Note: the PDK is modified. The flow below ran on IHP SG13G2 with a modified .lib file, in which the cells' delays, pin capacitances and power were randomly rescaled. The results are therefore not those of the original IHP SG13G2. The other PDK files (.lef, .gds, wire RC) are unchanged.

===== src/rtl/irq_pkg.sv =====
// Shared definitions for the nested interrupt controller.
//   id_width() : index width for a given channel count (minimum 1 bit)
//   irq_mode_e : per-channel trigger mode encoding
//   vec_calc() : handler address = base + id * stride (caller truncates)
package irq_pkg;

  typedef enum logic {
    MODE_LEVEL = 1'b0,
    MODE_EDGE  = 1'b1
  } irq_mode_e;

  function automatic int unsigned id_width(input int unsigned n);
    return (n > 1) ? $clog2(n) : 1;
  endfunction

  function automatic logic [31:0] vec_calc(input logic [31:0] base,
                                           input logic [31:0] stride,
                                           input logic [31:0] id);
    return base + id * stride;
  endfunction

endpackage


===== src/rtl/irq_prio_enc.sv =====
// Lowest-index-wins priority encoder.
//   req_i   : request vector, bit 0 has the highest priority
//   valid_o : at least one request bit is set
//   idx_o   : index of the lowest set bit (0 when none)
module irq_prio_enc
  import irq_pkg::*;
#(
  parameter int unsigned N_IRQ = 8
) (
  input  logic [N_IRQ-1:0]           req_i,
  output logic                       valid_o,
  output logic [id_width(N_IRQ)-1:0] idx_o
);

  localparam int unsigned ID_W = id_width(N_IRQ);

  always_comb begin
    valid_o = 1'b0;
    idx_o   = '0;
    for (int unsigned i = 0; i < N_IRQ; i++) begin
      if (req_i[i] && !valid_o) begin
        valid_o = 1'b1;
        idx_o   = ID_W'(i);
      end
    end
  end

endmodule


===== src/rtl/irq_ctrl_nested.sv =====
// Nested, fixed-priority interrupt controller with a bounded ISR stack.
//   clk, reset      : clock (rising edge), asynchronous active-low reset
//   irq             : raw asynchronous interrupt lines
//   irq_mode        : per channel, 1 = rising edge, 0 = level high
//   irq_en, glb_en  : per-channel and global enables
//   take, reti      : strobes from the control unit
//   irq_req/id/vec  : registered request, winning channel, handler address
//   in_isr, cur_id  : ISR active flag, innermost active channel
//   depth           : current nesting level
//   pending         : pending register
//   reti_err        : sticky flag for reti at depth 0
module irq_ctrl_nested
  import irq_pkg::*;
#(
  parameter int unsigned N_IRQ      = 8,
  parameter int unsigned ADDR_W     = 10,
  parameter int unsigned VEC_BASE   = 'h3C0,
  parameter int unsigned VEC_STRIDE = 4,
  parameter int unsigned NEST_DEPTH = 4
) (
  input  logic                              clk,
  input  logic                              reset,
  input  logic [N_IRQ-1:0]                  irq,
  input  logic [N_IRQ-1:0]                  irq_mode,
  input  logic [N_IRQ-1:0]                  irq_en,
  input  logic                              glb_en,
  input  logic                              take,
  input  logic                              reti,
  output logic                              irq_req,
  output logic [id_width(N_IRQ)-1:0]        irq_id,
  output logic [ADDR_W-1:0]                 irq_vec,
  output logic                              in_isr,
  output logic [id_width(N_IRQ)-1:0]        cur_id,
  output logic [$clog2(NEST_DEPTH+1)-1:0]   depth,
  output logic [N_IRQ-1:0]                  pending,
  output logic                              reti_err
);

  localparam int unsigned ID_W  = id_width(N_IRQ);
  localparam int unsigned DEP_W = $clog2(NEST_DEPTH + 1);

  logic [N_IRQ-1:0]  sync1_q, sync2_q, prev_q;
  logic [N_IRQ-1:0]  pend_q, pend_d, clr;
  logic [ID_W-1:0]   stack_q [NEST_DEPTH];
  logic [ID_W-1:0]   stack_d [NEST_DEPTH];
  logic [ID_W-1:0]   cur_id_q, cur_id_d, pop_val;
  logic [DEP_W-1:0]  depth_q, depth_d;
  logic              req_q, req_d;
  logic [ID_W-1:0]   id_q, id_d;
  logic [ADDR_W-1:0] vec_q, vec_d;
  logic              err_q, err_d;
  logic              take_ok, pop_ok;
  logic [N_IRQ-1:0]  elig;
  logic              win_valid;
  logic [ID_W-1:0]   win_idx;

  assign take_ok = take & req_q;
  assign pop_ok  = reti & (depth_q != '0);

  // Level channels load sync1 so pending tracks sync2 in the same cycle.
  always_comb begin
    for (int unsigned i = 0; i < N_IRQ; i++) begin
      clr[i] = take_ok && (id_q == ID_W'(i));
      if (irq_mode[i] == MODE_EDGE)
        pend_d[i] = (sync2_q[i] & ~prev_q[i]) | (pend_q[i] & ~clr[i]);
      else
        pend_d[i] = sync1_q[i];
    end
  end

  assign elig = pend_q & irq_en & {N_IRQ{glb_en}};

  irq_prio_enc #(.N_IRQ(N_IRQ)) u_prio (
    .req_i   (elig),
    .valid_o (win_valid),
    .idx_o   (win_idx)
  );

  always_comb begin
    req_d = win_valid && ((depth_q == '0) || (win_idx < cur_id_q)) &&
            (depth_q < DEP_W'(NEST_DEPTH)) && !take;
    id_d  = req_d ? win_idx : '0;
    vec_d = req_d ? ADDR_W'(vec_calc(VEC_BASE, VEC_STRIDE, 32'(win_idx))) : '0;
  end

  // take+reti together replaces the innermost ISR without touching the stack.
  always_comb begin
    stack_d  = stack_q;
    cur_id_d = cur_id_q;
    depth_d  = depth_q;
    err_d    = err_q | (reti & (depth_q == '0));
    pop_val  = '0;
    for (int unsigned i = 0; i < NEST_DEPTH; i++)
      if (depth_q == DEP_W'(i + 1)) pop_val = stack_q[i];
    if (take_ok && pop_ok) begin
      cur_id_d = id_q;
    end else if (take_ok) begin
      for (int unsigned i = 0; i < NEST_DEPTH; i++)
        if (depth_q == DEP_W'(i)) stack_d[i] = cur_id_q;
      cur_id_d = id_q;
      depth_d  = depth_q + DEP_W'(1);
    end else if (pop_ok) begin
      cur_id_d = pop_val;
      depth_d  = depth_q - DEP_W'(1);
    end
  end

  always_ff @(posedge clk or negedge reset) begin
    if (!reset) begin
      sync1_q  <= '0;
      sync2_q  <= '0;
      prev_q   <= '0;
      pend_q   <= '0;
      stack_q  <= '{default: '0};
      cur_id_q <= '0;
      depth_q  <= '0;
      req_q    <= 1'b0;
      id_q     <= '0;
      vec_q    <= '0;
      err_q    <= 1'b0;
    end else begin
      sync1_q  <= irq;
      sync2_q  <= sync1_q;
      prev_q   <= sync2_q;
      pend_q   <= pend_d;
      stack_q  <= stack_d;
      cur_id_q <= cur_id_d;
      depth_q  <= depth_d;
      req_q    <= req_d;
      id_q     <= id_d;
      vec_q    <= vec_d;
      err_q    <= err_d;
    end
  end

  assign irq_req  = req_q;
  assign irq_id   = id_q;
  assign irq_vec  = vec_q;
  assign in_isr   = (depth_q != '0);
  assign cur_id   = cur_id_q;
  assign depth    = depth_q;
  assign pending  = pend_q;
  assign reti_err = err_q;

endmodule


===== config.mk =====
export PLATFORM = ihp-sg13g2
export DESIGN_NAME = irq_ctrl_nested
export DESIGN_NICKNAME = d
export VERILOG_FILES = /design/src/rtl/irq_pkg.sv /design/src/rtl/irq_prio_enc.sv /design/src/rtl/irq_ctrl_nested.sv
export SDC_FILE = /design/constraint.sdc
export NUM_CORES = 1
export LEC_CHECK = 0
export BUFFER_PORTS_ARGS = -buffer_cell sg13g2_buf_2
export CAP_MARGIN = 20
export CORE_MARGIN = 20
export CORE_UTILIZATION = 50
export CTS_BUF_LIST = sg13g2_buf_2
export DETAILED_ROUTE_END_ITERATION = 16
export LIB_FILES = /design/modified/sg13g2_stdcell_typ_1p20V_25C.lib
export PLACE_DENSITY = 0.87
export SLEW_MARGIN = 0
export SYNTH_ARGS = -nofsm -noshare
export SYNTH_HDL_FRONTEND = slang
export SYNTH_SLANG_ARGS = --single-unit

===== constraint.sdc =====
create_clock -name clk -period 1 [get_ports clk]
set_clock_uncertainty 0.15 [all_clocks]
set_input_delay 0.1 -clock clk [delete_from_list [all_inputs] [get_ports clk]]
set_output_delay 0.1 -clock clk [all_outputs]
set_load 0.05 [all_outputs]

===== ihp-sg13g2_excerpts/config.mk =====
# Excerpt of ihp-sg13g2/config.mk
# A value set with ?= is a default, which the design's own settings replace.
export DONT_USE_CELLS += \
sg13g2_lgcp_1 \
sg13g2_sighold \
sg13g2_slgcp_1 \
sg13g2_dfrbp_2
export IO_PLACER_V ?= Metal2
export IO_PLACER_H ?= Metal3
export CORE_MARGIN ?= 17.5
export PLACE_DENSITY ?= 0.65
export MIN_ROUTING_LAYER    ?= Metal2
export MAX_ROUTING_LAYER    ?= Metal5

===== ihp-sg13g2_excerpts/tech.lef =====
# Excerpt of ihp-sg13g2/lef/sg13g2_tech.lef
LAYER Metal2
  TYPE ROUTING ;
  DIRECTION VERTICAL ;
  PITCH 0.48 ;
  WIDTH 0.20 ;
END Metal2
LAYER Metal3
  TYPE ROUTING ;
  DIRECTION HORIZONTAL ;
  PITCH 0.42 ;
  WIDTH 0.20 ;
END Metal3
LAYER Metal4
  TYPE ROUTING ;
  DIRECTION VERTICAL ;
  PITCH 0.48 ;
  WIDTH 0.20 ;
END Metal4
LAYER Metal5
  TYPE ROUTING ;
  DIRECTION HORIZONTAL ;
  PITCH 0.42 ;
  WIDTH 0.20 ;
END Metal5
# Excerpt of ihp-sg13g2/lef/sg13g2_stdcell.lef
SITE CoreSite
  CLASS CORE ;
  SIZE 0.48 BY 3.78 ;
END CoreSite

===== ihp-sg13g2_excerpts/setRC.tcl =====
# Excerpt of ihp-sg13g2/setRC.tcl
# kohm/um and pF/um, for estimates until the routed wires are extracted.
set_layer_rc -layer Metal2 -resistance 2.53519E-03 -capacitance 1.69121E-04
set_layer_rc -layer Metal3 -resistance 1.54329E-03 -capacitance 1.82832E-04
set_layer_rc -layer Metal4 -resistance 6.31424E-04 -capacitance 1.66454E-04
set_layer_rc -layer Metal5 -resistance 6.84051E-04 -capacitance 8.57431E-05
set_wire_rc -signal -resistance 2.07259E-03 -capacitance 1.73072E-04
set_wire_rc -clock -resistance 2.48603E-03 -capacitance 1.44812E-04

===== ihp-sg13g2_excerpts/modified/cells.lib =====
/* modified .lib: these are not the original PDK's values */
/* Excerpt of the modified library that the flow read. It holds, for a selection of cell families,
   the type with the most instances after synthesis of the first run. It also covers part of the
   worst setup path after synthesis of the first run. Some of that path's arcs have their delay
   table, with only the index points near the path's slews and loads. Where several tables fit an
   arc's edges, the slowest sets its delay; tables that set no delay on this path are left out. The
   other tables are samples, cut to their first index points. Other cells, attributes and tables are
   omitted. */
/* /design/modified/sg13g2_stdcell_typ_1p20V_25C.lib (modified) */
library (sg13g2_stdcell_typ_1p20V_25C) {
  delay_model : table_lookup;
  capacitive_load_unit (1,pf);
  leakage_power_unit : "1pW";
  time_unit : "1ns";
  voltage_unit : "1V";
  nom_voltage : 1.2;
  power_lut_template (POWER_7x7ds1) {
    variable_1 : input_transition_time;
    variable_2 : total_output_net_capacitance;
  }
  lu_table_template (TIMING_DELAY_7x7ds1) {
    variable_1 : input_net_transition;
    variable_2 : total_output_net_capacitance;
  }
  power_lut_template (passive_POWER_7x1ds1) {
    variable_1 : input_transition_time;
  }
  cell (sg13g2_a21oi_1) {
    area : 9.072;
    cell_leakage_power : 50.3699;
    pin (Y) {
      direction : "output";
      function : "!((A1*A2)+B1)";
      max_capacitance : 0.3;
      internal_power () {
        related_pin : "B1";
        rise_power (POWER_7x7ds1) {
          index_1 ("0.0186, 0.0966, 0.174");
          index_2 ("0.001, 0.0234, 0.039");
          values ( \
            "0.00200635, 0.00240666, 0.00236973", \
            "0.00195317, 0.00218401, 0.00222698", \
            "0.00209094, 0.00211552, 0.00216876" \
          );
        }
      }
    }
    pin (A1) {
      direction : "input";
      capacitance : 0.00232072;
      rise_capacitance : 0.00229916;
      fall_capacitance : 0.00234228;
    }
    pin (A2) {
      direction : "input";
      capacitance : 0.00234811;
      rise_capacitance : 0.00238378;
      fall_capacitance : 0.00231243;
    }
    pin (B1) {
      direction : "input";
      capacitance : 0.00221628;
      rise_capacitance : 0.00227058;
      fall_capacitance : 0.002162;
    }
  }
  cell (sg13g2_a22oi_1) {
    area : 10.8486;
    pin (Y) {
      direction : "output";
      function : "!((A1*A2)+(B1*B2))";
      max_capacitance : 0.3;
      timing () {
        related_pin : "A1";
        timing_sense : negative_unate;
        timing_type : combinational;
        when : "(A2 * B1)";
        cell_fall (TIMING_DELAY_7x7ds1) {
          index_1 ("0.0966, 0.174, 0.3294, 0.6408");
          index_2 ("0.001, 0.0234");
          values ( \
            "0.102716, 0.245307", \
            "0.13023, 0.295811", \
            "0.168971, 0.376403", \
            "0.223097, 0.497293" \
          );
        }
      }
    }
    pin (A1) {
      direction : "input";
      capacitance : 0.00238978;
      rise_capacitance : 0.00237204;
      fall_capacitance : 0.00240752;
    }
    pin (A2) {
      direction : "input";
      capacitance : 0.00238368;
      rise_capacitance : 0.00242324;
      fall_capacitance : 0.00234413;
    }
    pin (B1) {
      direction : "input";
      capacitance : 0.00233916;
      rise_capacitance : 0.00244479;
      fall_capacitance : 0.00223354;
    }
    pin (B2) {
      direction : "input";
      capacitance : 0.00232185;
      rise_capacitance : 0.00237067;
      fall_capacitance : 0.00227304;
    }
  }
  cell (sg13g2_and2_1) {
    area : 9.072;
    cell_leakage_power : 111.464;
    pin (X) {
      direction : "output";
      function : "(A*B)";
      max_capacitance : 0.3;
    }
    pin (A) {
      direction : "input";
      capacitance : 0.00261884;
      rise_capacitance : 0.0026207;
      fall_capacitance : 0.00261696;
    }
    pin (B) {
      direction : "input";
      capacitance : 0.0026122;
      rise_capacitance : 0.00266718;
      fall_capacitance : 0.00255722;
    }
  }
  cell (sg13g2_and4_1) {
    area : 14.5152;
    pin (X) {
      direction : "output";
      function : "(A*B*C*D)";
      max_capacitance : 0.3;
      timing () {
        related_pin : "B";
        timing_sense : positive_unate;
        timing_type : combinational;
        cell_fall (TIMING_DELAY_7x7ds1) {
          index_1 ("0.0966, 0.174");
          index_2 ("0.001, 0.0234");
          values ( \
            "0.115053, 0.178447", \
            "0.141968, 0.207202" \
          );
        }
      }
    }
    pin (A) {
      direction : "input";
      capacitance : 0.00244086;
      rise_capacitance : 0.00242709;
      fall_capacitance : 0.00245463;
    }
    pin (B) {
      direction : "input";
      capacitance : 0.00257066;
      rise_capacitance : 0.00260617;
      fall_capacitance : 0.00253515;
    }
    pin (C) {
      direction : "input";
      capacitance : 0.00256593;
      rise_capacitance : 0.00261102;
      fall_capacitance : 0.00252083;
    }
    pin (D) {
      direction : "input";
      capacitance : 0.00257412;
      rise_capacitance : 0.00262894;
      fall_capacitance : 0.0025193;
    }
  }
  cell (sg13g2_buf_1) {
    area : 7.2576;
    cell_leakage_power : 51.849;
    pin (X) {
      direction : "output";
      function : "A";
      max_capacitance : 0.3;
      timing () {
        related_pin : "A";
        timing_sense : positive_unate;
        timing_type : combinational;
        cell_rise (TIMING_DELAY_7x7ds1) {
          index_1 ("0.0186, 0.0966");
          index_2 ("0.001, 0.0234, 0.039");
          values ( \
            "0.0467188, 0.108396, 0.149358", \
            "0.0779958, 0.140274, 0.181302" \
          );
        }
      }
    }
    pin (A) {
      direction : "input";
      capacitance : 0.00185598;
      rise_capacitance : 0.00188004;
      fall_capacitance : 0.00183192;
    }
  }
  cell (sg13g2_dfrbpq_1) {
    area : 48.9888;
    cell_leakage_power : 352.256;
    pin (Q) {
      direction : "output";
      function : "IQ";
      max_capacitance : 0.3;
      timing () {
        related_pin : "CLK";
        timing_sense : non_unate;
        timing_type : rising_edge;
        cell_rise (TIMING_DELAY_7x7ds1) {
          index_1 ("0.0186, 0.0966");
          index_2 ("0.039, 0.0648, 0.108");
          values ( \
            "0.214546, 0.272761, 0.36959", \
            "0.245539, 0.303463, 0.400356" \
          );
        }
      }
    }
    pin (CLK) {
      direction : "input";
      capacitance : 0.00218805;
      rise_capacitance : 0.00234579;
      fall_capacitance : 0.00200402;
      internal_power () {
        rise_power (passive_POWER_7x1ds1) {
          index_1 ("0.0186, 0.0966, 0.174");
          values ( \
            "0.0086165, 0.00831519, 0.00833578" \
          );
        }
      }
    }
    pin (D) {
      direction : "input";
      capacitance : 0.0011215;
      rise_capacitance : 0.00111353;
      fall_capacitance : 0.00112948;
    }
    pin (RESET_B) {
      direction : "input";
      capacitance : 0.00401846;
      rise_capacitance : 0.00402631;
      fall_capacitance : 0.00401192;
    }
    ff (IQ,IQN) {
      clear : "RESET_B'";
      clocked_on : "CLK";
      next_state : "D";
    }
  }
  cell (sg13g2_inv_1) {
    area : 5.4432;
    cell_leakage_power : 30.8716;
    pin (Y) {
      direction : "output";
      function : "!(A)";
      max_capacitance : 0.3;
      timing () {
        related_pin : "A";
        timing_sense : negative_unate;
        timing_type : combinational;
        cell_rise (TIMING_DELAY_7x7ds1) {
          index_1 ("0.0186, 0.0966, 0.174");
          index_2 ("0.001, 0.0234");
          values ( \
            "0.0283793, 0.117158", \
            "0.0549701, 0.175783", \
            "0.0682538, 0.222221" \
          );
        }
      }
    }
    pin (A) {
      direction : "input";
      capacitance : 0.0026954;
      rise_capacitance : 0.00274405;
      fall_capacitance : 0.00264677;
    }
  }
  cell (sg13g2_mux2_1) {
    area : 18.144;
    cell_leakage_power : 206.925;
    pin (X) {
      direction : "output";
      function : "(!S*A0)+(S*A1)";
      max_capacitance : 0.3;
      timing () {
        related_pin : "A0";
        timing_sense : positive_unate;
        timing_type : combinational;
        cell_rise (TIMING_DELAY_7x7ds1) {
          index_1 ("0.0186, 0.0966, 0.174");
          index_2 ("0.001, 0.0234");
          values ( \
            "0.0614324, 0.116346", \
            "0.0890472, 0.144219", \
            "0.107839, 0.163705" \
          );
        }
      }
    }
    pin (A0) {
      direction : "input";
      capacitance : 0.00233566;
      rise_capacitance : 0.00237133;
      fall_capacitance : 0.00229999;
    }
    pin (A1) {
      direction : "input";
      capacitance : 0.00242307;
      rise_capacitance : 0.0024586;
      fall_capacitance : 0.00238755;
    }
    pin (S) {
      direction : "input";
      capacitance : 0.00424226;
      rise_capacitance : 0.00428114;
      fall_capacitance : 0.00420339;
    }
  }
  cell (sg13g2_nand2_1) {
    area : 7.2576;
    cell_leakage_power : 51.9972;
    pin (Y) {
      direction : "output";
      function : "!(A*B)";
      max_capacitance : 0.3;
    }
    pin (A) {
      direction : "input";
      capacitance : 0.00216445;
      rise_capacitance : 0.00219573;
      fall_capacitance : 0.00213317;
    }
    pin (B) {
      direction : "input";
      capacitance : 0.00223359;
      rise_capacitance : 0.00232202;
      fall_capacitance : 0.00214515;
    }
  }
  cell (sg13g2_nand4_1) {
    area : 10.8864;
    pin (Y) {
      direction : "output";
      function : "!(A*B*C*D)";
      max_capacitance : 0.3;
      timing () {
        related_pin : "C";
        timing_sense : negative_unate;
        timing_type : combinational;
        cell_fall (TIMING_DELAY_7x7ds1) {
          index_1 ("0.0966, 0.174");
          index_2 ("0.001, 0.0234");
          values ( \
            "0.0859688, 0.235424", \
            "0.100666, 0.256799" \
          );
        }
      }
    }
    pin (A) {
      direction : "input";
      capacitance : 0.00215327;
      rise_capacitance : 0.00217685;
      fall_capacitance : 0.00212969;
    }
    pin (B) {
      direction : "input";
      capacitance : 0.00225775;
      rise_capacitance : 0.00233023;
      fall_capacitance : 0.00218527;
    }
    pin (C) {
      direction : "input";
      capacitance : 0.0022718;
      rise_capacitance : 0.00235381;
      fall_capacitance : 0.00218979;
    }
    pin (D) {
      direction : "input";
      capacitance : 0.00224951;
      rise_capacitance : 0.00234095;
      fall_capacitance : 0.00215806;
    }
  }
  cell (sg13g2_nor2_1) {
    area : 7.2576;
    cell_leakage_power : 41.4618;
    pin (Y) {
      direction : "output";
      function : "!(A+B)";
      max_capacitance : 0.3;
      timing () {
        related_pin : "A";
        timing_sense : negative_unate;
        timing_type : combinational;
        cell_rise (TIMING_DELAY_7x7ds1) {
          index_1 ("0.0186, 0.0966");
          index_2 ("0.001, 0.0234, 0.039");
          values ( \
            "0.0310414, 0.127959, 0.194395", \
            "0.0485518, 0.15099, 0.21765" \
          );
        }
      }
    }
    pin (A) {
      direction : "input";
      capacitance : 0.00249336;
      rise_capacitance : 0.00246999;
      fall_capacitance : 0.00251673;
    }
    pin (B) {
      direction : "input";
      capacitance : 0.00239363;
      rise_capacitance : 0.00245407;
      fall_capacitance : 0.00233318;
    }
  }
  cell (sg13g2_o21ai_1) {
    area : 9.072;
    cell_leakage_power : 56.988;
    pin (Y) {
      direction : "output";
      function : "!((A1+A2)*B1)";
      max_capacitance : 0.3;
      timing () {
        related_pin : "A1";
        timing_sense : negative_unate;
        timing_type : combinational;
        cell_rise (TIMING_DELAY_7x7ds1) {
          index_1 ("0.0186, 0.0966, 0.174");
          index_2 ("0.001, 0.0234, 0.039");
          values ( \
            "0.0648363, 0.216918, 0.321054", \
            "0.0924879, 0.248351, 0.352762", \
            "0.110467, 0.275252, 0.380045" \
          );
        }
      }
      internal_power () {
        related_pin : "B1";
        rise_power (POWER_7x7ds1) {
          index_1 ("0.0186, 0.0966");
          index_2 ("0.001, 0.0234");
          values ( \
            "0.00200232, 0.00260952", \
            "0.00182099, 0.00233046" \
          );
        }
      }
    }
    pin (A1) {
      direction : "input";
      capacitance : 0.00242752;
      rise_capacitance : 0.00249421;
      fall_capacitance : 0.00236082;
    }
    pin (A2) {
      direction : "input";
      capacitance : 0.00240523;
      rise_capacitance : 0.00253983;
      fall_capacitance : 0.00227064;
    }
    pin (B1) {
      direction : "input";
      capacitance : 0.00231093;
      rise_capacitance : 0.00237573;
      fall_capacitance : 0.00224614;
    }
  }
  cell (sg13g2_or4_1) {
    area : 14.5152;
    cell_leakage_power : 68.26;
    pin (X) {
      direction : "output";
      function : "(A+B+C+D)";
      max_capacitance : 0.3;
      timing () {
        related_pin : "A";
        timing_sense : positive_unate;
        timing_type : combinational;
        cell_rise (TIMING_DELAY_7x7ds1) {
          index_1 ("0.0186, 0.0966");
          index_2 ("0.001, 0.0234");
          values ( \
            "0.0574175, 0.116612", \
            "0.0940355, 0.1531" \
          );
        }
      }
    }
    pin (A) {
      direction : "input";
      capacitance : 0.00243258;
      rise_capacitance : 0.00244496;
      fall_capacitance : 0.0024202;
    }
    pin (B) {
      direction : "input";
      capacitance : 0.00234732;
      rise_capacitance : 0.00238032;
      fall_capacitance : 0.00231434;
    }
    pin (C) {
      direction : "input";
      capacitance : 0.00231653;
      rise_capacitance : 0.00236445;
      fall_capacitance : 0.00226861;
    }
    pin (D) {
      direction : "input";
      capacitance : 0.00223935;
      rise_capacitance : 0.00233738;
      fall_capacitance : 0.00214133;
    }
  }
  cell (sg13g2_tielo) {
    area : 7.2576;
    cell_leakage_power : 35.8658;
    pin (L_LO) {
      direction : "output";
      function : "0";
    }
  }
  cell (sg13g2_xnor2_1) {
    area : 14.5152;
    cell_leakage_power : 146.075;
    pin (Y) {
      direction : "output";
      function : "!(A^B)";
      max_capacitance : 0.3;
      timing () {
        related_pin : "A";
        timing_sense : non_unate;
        timing_type : combinational;
        cell_rise (TIMING_DELAY_7x7ds1) {
          index_1 ("0.0186, 0.0966");
          index_2 ("0.001, 0.0234, 0.039");
          values ( \
            "0.0685391, 0.234883, 0.348197", \
            "0.103242, 0.275415, 0.389188" \
          );
        }
      }
    }
    pin (A) {
      direction : "input";
      capacitance : 0.00421634;
      rise_capacitance : 0.00424124;
      fall_capacitance : 0.00419145;
    }
    pin (B) {
      direction : "input";
      capacitance : 0.00381623;
      rise_capacitance : 0.00383221;
      fall_capacitance : 0.00380026;
    }
  }
}

# results with the modified .lib
The excerpt's cells in the synthesized netlist of the first run
- cells by type (cell ; count ; total area (sq um)):
    dfrbpq_1 ; 55 ; 2694.4
    o21ai_1 ; 22 ; 199.6
    a21oi_1 ; 20 ; 181.4
    inv_1 ; 20 ; 108.9
    nand2_1 ; 19 ; 137.9
    buf_1 ; 16 ; 116.1
    a22oi_1 ; 15 ; 162.7
    nor2_1 ; 14 ; 101.6
    mux2_1 ; 9 ; 163.3
    nand4_1 ; 8 ; 87.1
    and2_1 ; 7 ; 63.5
    and4_1 ; 2 ; 29.0
    xnor2_1 ; 2 ; 29.0
    or4_1 ; 1 ; 14.5
    tielo ; 1 ; 7.3
    types not in the excerpt (9) ; 22 ; 234.1
    total ; 233 ; 4330.4

Worst setup path after synthesis of the first run, arc by arc
Ideal clock, no wire load.
- kind: flip-flop to flip-flop
- clock arrival at the launching flip-flop: 0.0000 ns
- arcs (cell ; pins ; edges ; input slew (ns) ; output load (pF) ; arc delay (ns)):
    dfrbpq_1 ; CLK to Q ; rise to rise ; 0.0000 ; 0.0574 ; 0.2486
    a22oi_1 ; A1 to Y ; rise to fall ; 0.1938 ; 0.0117 ; 0.2170
    and4_1 ; B to X ; fall to fall ; 0.1619 ; 0.0096 ; 0.1627
    a22oi_1 ; A1 to Y ; fall to rise ; 0.0486 ; 0.0095 ; 0.1561
    nand4_1 ; C to Y ; rise to fall ; 0.1674 ; 0.0046 ; 0.1245
    a21oi_2 ; A2 to Y ; fall to rise ; 0.0817 ; 0.0011 ; 0.0994
- arrival: 1.0083 ns
- data required time: 0.7479 ns
- slack: -0.2604 ns

# results with the modified .lib
==> reports/results.ini, run 1 <==
[placed_design]
io_buffers = 55
gp_congestion = 0.542
dpl.hpwl_um = 7000

[die]
die_h_um = 133
ios = 59
num_tap_cells = 0
die_area_um2 = 17700
start_util = 0.538
core-area_um2 = 8050
die_w_um = 133
rows = 23

[pwr]
p_comb_frac = 0.365
power.total_mw = 5.59
p_sw_mw = 1.61
pwr-share-clk = 0.129
seq_power_share = 0.506
switching_share = 0.288
vdd_drop_max_uv = 7220
leakagePower_nw = 106
internal-power_mw = 3.98
power.density_nw_per_um2 = 930

[timing]
fin_tns_setup_ps = -1030
maxSlewViolCount = 0
fin_ws_ps = -166
drv_fanout = 0
hold_viol = 1
clock.fmax_mhz = 858
fin_crit_sh = 1.17
slew_headroom = 0.922
rsz0062_at_grt = true
setup_viol = 12
worst_hold_slack_ps = -97.3
period_needed_ps = 1170
worst_pin_slew_ps = 196

[layout]
area_growth_pct = 38.9
drive_gt1_frac = 0.320
antenna_cells = 0
finalNetCount = 406
fillers = 324

[cts]
cts_max_level = 3
cts_tree = built
clockBufferDepth = 2
cts_hold_buffers = 19
clock_latency_ps = 250
clk_pin_slew_ps = 70
root_buffer = buf_2
clock-sinks = 55
cts_buffers = 9

[synthesis]
synth_comb_area_leader = compound AO/OA/AOI/OAI gates
yosysTopAreaCell = dfrbpq_1
synth_compound_area_frac = 0.141
synth-xor-area-share = 0.00670
synth.most_common_cell = dfrbpq_1
yosysWarnings = 1
seq_area_frac_synth = 0.622
syn_area_per_cell_um2 = 18.6
syn_area_um2 = 4330
synth_area_leaders = dfrbpq_1 62%, o21ai_1 4.6%, a21oi_1 4.2%
synthSimpleGateAreaFrac = 0.139
synthMuxAreaShare = 0.0377
synth_commonest_cells = 55 x dfrbpq_1, 22 x o21ai_1, 20 x a21oi_1, 20 x inv_1, 19 x nand2_1
synth-seq-cells = 55
syn_inst = 233
synthDistinctLibCells = 24
synth_top_area_share = 0.622
synth_ff_type = dfrbpq_1

[worst_setup_path]
required_ps = 1000
start_kind = register
crit_family = buffers and inverters
worstSetupPathType = register to register
crit_chain = a22oi_1 > buf_2 > and4_1 > a22oi_1 > buf_1 > buf_1 > nor2_1
cp_max_fo = 8
arrival_ps = 1160
slowest_stage = and4_1
crit_buf_inv = 3
reg2reg_slack_ps = -170
crit_path_end_kind = register
critPathMaxStageDelay_ps = 180

[detailed_routing]
drt-total-wl_um = 9340
drc_errors = 0
avgRoutedWirePerCell_um = 24.5
ant_nets = 0
first_iter_violations = 187
via_count = 2179
vias_per_cell = 5.72
dr.pass1.iters = 4

[status]
status = finished, violations left
failed_checks = hold timing, setup timing

[grt]
grt_start_max_net_pins = 9
grt_pass1_wl_um = 14000
grt_pass1_vias = 2157
grt_remaining_overflow = 0
grt.total_usage = 0.0722
antenna_found_initial = 0

[job]
maxCapViolCount = 0

[min_path]
hp-class = primary input to register

[placed cells by master, fill, tap and decap left out, types with 2 or more instances in the layout]
cell	instances
inv_1	18
tielo	3
mux2_1	9
nand2_1	17
and2_1	6
buf_2	81
buf_8	10
a21oi_1	16
nor3_2	2
buf_4	4
dlygate4sd3_1	19
nand2b_1	2
nor2_2	2
a21oi_2	5
nor2_1	12
a22oi_1	15
dfrbpq_2	11
buf_1	48
nand3_1	8
and3_1	2
o21ai_1	22
xnor2_1	2
a21o_1	3
nand2_2	2
dfrbpq_1	44
nand4_1	8
[worst min-delay path, stage by stage]
cell and delay (ps):
buf_2 60, nor2_1 40, nand4_1 40, o21ai_1 40
[layer usage]
layer / GRT usage / vias to the layer above / wire [um]
Metal5: 0 / - / 3
Metal4: 0.00187 / 2 / 543
Metal3: 0.107 / 90 / 3980
Metal2: 0.190 / 951 / 4820
Metal1: - / 1136 / -
[what timing repair did]
| action | 4_1_cts | 5_1_grt |
|---|---|---|
| gates resized for setup | 8 | 40 |
| pin swaps | 11 | 31 |
| setup endpoints to repair | 12 | 28 |
| setup buffers | 4 | 17 |
| hold endpoints to repair | 25 | 2 |
[cell type report]
type,count,area (um^2),share of cell area
clock buffer,15,136,0.0226
inverter,20,123,0.0205
timing repair buffer,147,1550,0.258
multi-input combinational,141,1470,0.244
sequential,55,2710,0.451
tie,3,21.8,0.00362
[per-stage QoR]
step	utilization	worst slack, ps	instance area [um^2]	std cells
5_1_grt	0.747	-234	6020	381
3_5_place_dp	0.643	-161	5180	328
2_1_floorplan	-	-136	4390	235
3_3_place_gp	0.643	-87.3	5180	328
4_1_cts	0.706	-133	5680	366
6_report	0.747	-166	6020	381
[cell families after synthesis]
logic type / after synthesis
flops: 55
buf+inv: 36
simple gates: 68
other cells: 1
compound gates: 62
mux: 9
xor+xnor: 2
[power groups by stage]
stage	Sequential (mW)	Clock (mW)	Combinational, mW
final	2.83	0.723	2.04
after global routing	2.86	0.826	2.18
after CTS	2.83	0.742	1.63
after detailed placement	2.87	0	1.52
after global placement	2.86	0	1.49
after floorplan	3.07	0	0.719
[registers in the layout (all words and copies together), names as in the netlist, 3 cells and up]
name,cells
sync1_q,8
cur_id,3
prev_q,8
sync2_q,8
pending,8
irq_vec,3
stack_q,12
depth,3
[path summary, 6_finish.rpt]
path	start	to	cells after the start
worst max-delay path	pending[5]	irq_vec[2]	7
worst min-delay path	take	irq_vec[4]	4
worst max register to register	pending[5]	irq_vec[2]	7
worst min register to register	sync2_q[6]	prev_q[6]	0
max in group asynchronous	reset	sync1_q[4]	4
min in group asynchronous	reset	stack_q[6]	2
Power figures use the tool's default switching activity.
==> run 2, diff against run 1 <==
CORE_UTILIZATION = 55   (was 50)
PLACE_DENSITY = 0.9   (was 0.87)
SYNTH_HIERARCHICAL = 1   (was not set)
clock period = 1.4 ns   (was 1 ns; I/O delays follow)
# results with the modified .lib
==> run 2 against run 1 <==
The run now ends clean. First-iteration DRC count is 46% lower. Cell count is 19% lower. Register-to-register slack improved by 290 ps. Flip-flop and latch count is the same. Area after synthesis grew 0.34%. Worst hold slack gained 110 ps. Non-clock buffer count fell by 60. Via count decreased by 15%.
==> reports/results.ini, run 2 <==
[min_path]
hold_depth = 0
worstHoldEndpoint = sync2_q[7]
min-delay-start = sync1_q[7]
hp-class = register to register

[grt]
grt_pass1_wl_um = 12300
grt_remaining_overflow = 0
grt_start_max_net_pins = 9
antenna_found_initial = 0
grt_pass1_vias = 1857
grt.total_usage = 0.0686

[detailed_routing]
via_count = 1846
first_iter_violations = 101
vias_per_cell = 6.01
avgRoutedWirePerCell_um = 25.9
drc_errors = 0
drt-total-wl_um = 7960
ant_nets = 0
dr.pass1.iters = 4

[layout]
largest_register = stack_q
drive_gt1_frac = 0.257
area_growth_pct = 20.6
final_area_um2 = 5240
layout_common_cells = 66 x buf_2, 55 x dfrbpq_1, 19 x nor2_1, 18 x dlygate4sd3_1
layout_commonest_cell = buf_2
antenna_cells = 0
finalNetCount = 337
fillers = 307
largest_reg_flops = 12

[placed_design]
placed_area_um2 = 4850
dpl.hpwl_um = 6060
dp_slack_ps = 0.644
io_buffers = 55
gp_congestion = 0.486

[cts]
cts_max_level = 3
clock-sinks = 55
cts_tree = built
clock_latency_ps = 230
post-cts-setup-buffers = 0
cts_buffers = 9
clockBufferDepth = 2
clk_pin_slew_ps = 70
root_buffer = buf_2

[synthesis]
syn_inst = 221
synth.most_common_cell = dfrbpq_1
synth_area_leaders = dfrbpq_1 62%, a22oi_1 3.2%, nor2_1 3.2%
syn_area_per_cell_um2 = 19.7
syn_area_um2 = 4350
synth_top_area_share = 0.620
yosysWarnings = 4
synthDistinctLibCells = 32
synth_ff_type = dfrbpq_1
yosysTopAreaCell = dfrbpq_1
synth_commonest_cells = 55 x dfrbpq_1, 19 x nor2_1, 13 x a22oi_1, 13 x inv_1
synth-seq-cells = 55
seq_area_frac_synth = 0.620

[worst_setup_path]
worstReg2RegStart = pending[6]
cp_max_fo = 4
start_kind = register
worstSetupPathType = register to register
arrival_ps = 1260
required_ps = 1380
crit_path_end_kind = register
reg2reg_slack_ps = 120
timing.rr.end = irq_id[1]
reg2reg_depth = 6

[timing]
rsz0062_at_grt = false
fin_ws_ps = 121
drv_fanout = 0
period_needed_ps = 1280
worst_pin_slew_ps = 302
maxSlewViolCount = 0
fin_tns_setup_ps = 0
worst_hold_slack_ps = 11.1
setup_viol = 0
hold_viol = 0
fin_crit_sh = 0.913
slew_headroom = 0.879
clock.fmax_mhz = 782

[die]
rows = 22
die_h_um = 129
num_tap_cells = 0
die_w_um = 129
die_area_um2 = 16600
start_util = 0.592
core-area_um2 = 7340
ios = 59

[pwr]
vdd_drop_max_uv = 6060
leakagePower_nw = 104
power.total_mw = 3.46
power.density_nw_per_um2 = 660

[job]
maxCapViolCount = 0

[status]
status = finished, final reports clean

==> run 2: cell count changes in the layout (fill, tap and decap cells not counted), sizes merged, moves of 5 or more <==
cell	delta
a221oi	+5
nor2	+6
and3	+6
buf	-64
nor2b	+6
or2	+12
o21ai	-11
and2	-5
nand2	-11
nand3	-5
nand2b	+7
a21oi	-9
nand4	-7
==> run 2: per-stage QoR <==
step                      std cells  utilization
after CTS                       307        0.713
after global routing            307        0.714
after detailed placement        279        0.661
after global placement          279        0.661
after floorplan                 223            -
final                           307        0.714
==> run 2: what timing repair did <==
item	CTS	global route
hold buffers	18	0
endpoints found under the setup margin	0	4
endpoints found under the hold margin	21	0
resized for setup	0	1
==> run 2: area by class of cell <==
type	instances	area (um^2)	area share
Multi-Input combinational cell	135	1420	0.272
Tie cell	3	21.8	0.00415
Inverter	17	114	0.0218
Sequential cell	55	2690	0.514
Timing Repair Buffer	87	896	0.171
Clock buffer	10	90.7	0.0173
==> run 2: per-layer routing <==
metal   vias up  track usage  routed length (um)
Metal5        -            0                   0
Metal4        0            0                 288
Metal1      968            -                   -
Metal2      814        0.196                4640
Metal3       64       0.0914                3030
==> run 2: logic make-up after synthesis <==
family | share of synthesized area
DFF | 0.620
muxes | 0.0430
xor gates and xnor gates | 0.00334
buffers and inverters | 0.0518
AOI/OAI and AO/OA | 0.103
other | 0.00167
and+or+nand+nor | 0.177
==> run 2: power by group <==
group / switching [mW] / total (mW) / internal [mW]
clock: 0.251 / 0.409 / 0.158
sequential: 0.167 / 2.08 / 1.91
combinational: 0.603 / 0.967 / 0.364
==> run 2: worst max-delay path, stage by stage (launching register included) <==
cell,delay [ps]
dfrbpq_1,170
and3_1,160
o21ai_1,90
a21oi_2,130
a22oi_1,120
a221oi_1,300
nor2_1,70
==> run 2: worst max path at each step <==
stage	slack, ps	start	endpoint
floorplan	40	pending[6]	irq_vec[4]
global placement	50	glb_en	irq_vec[4]
detailed placement	0.6	glb_en	irq_id[1]
CTS	50	pending[6]	irq_id[1]
global route	10	depth[1]	in_isr
finish	120	pending[6]	irq_id[1]
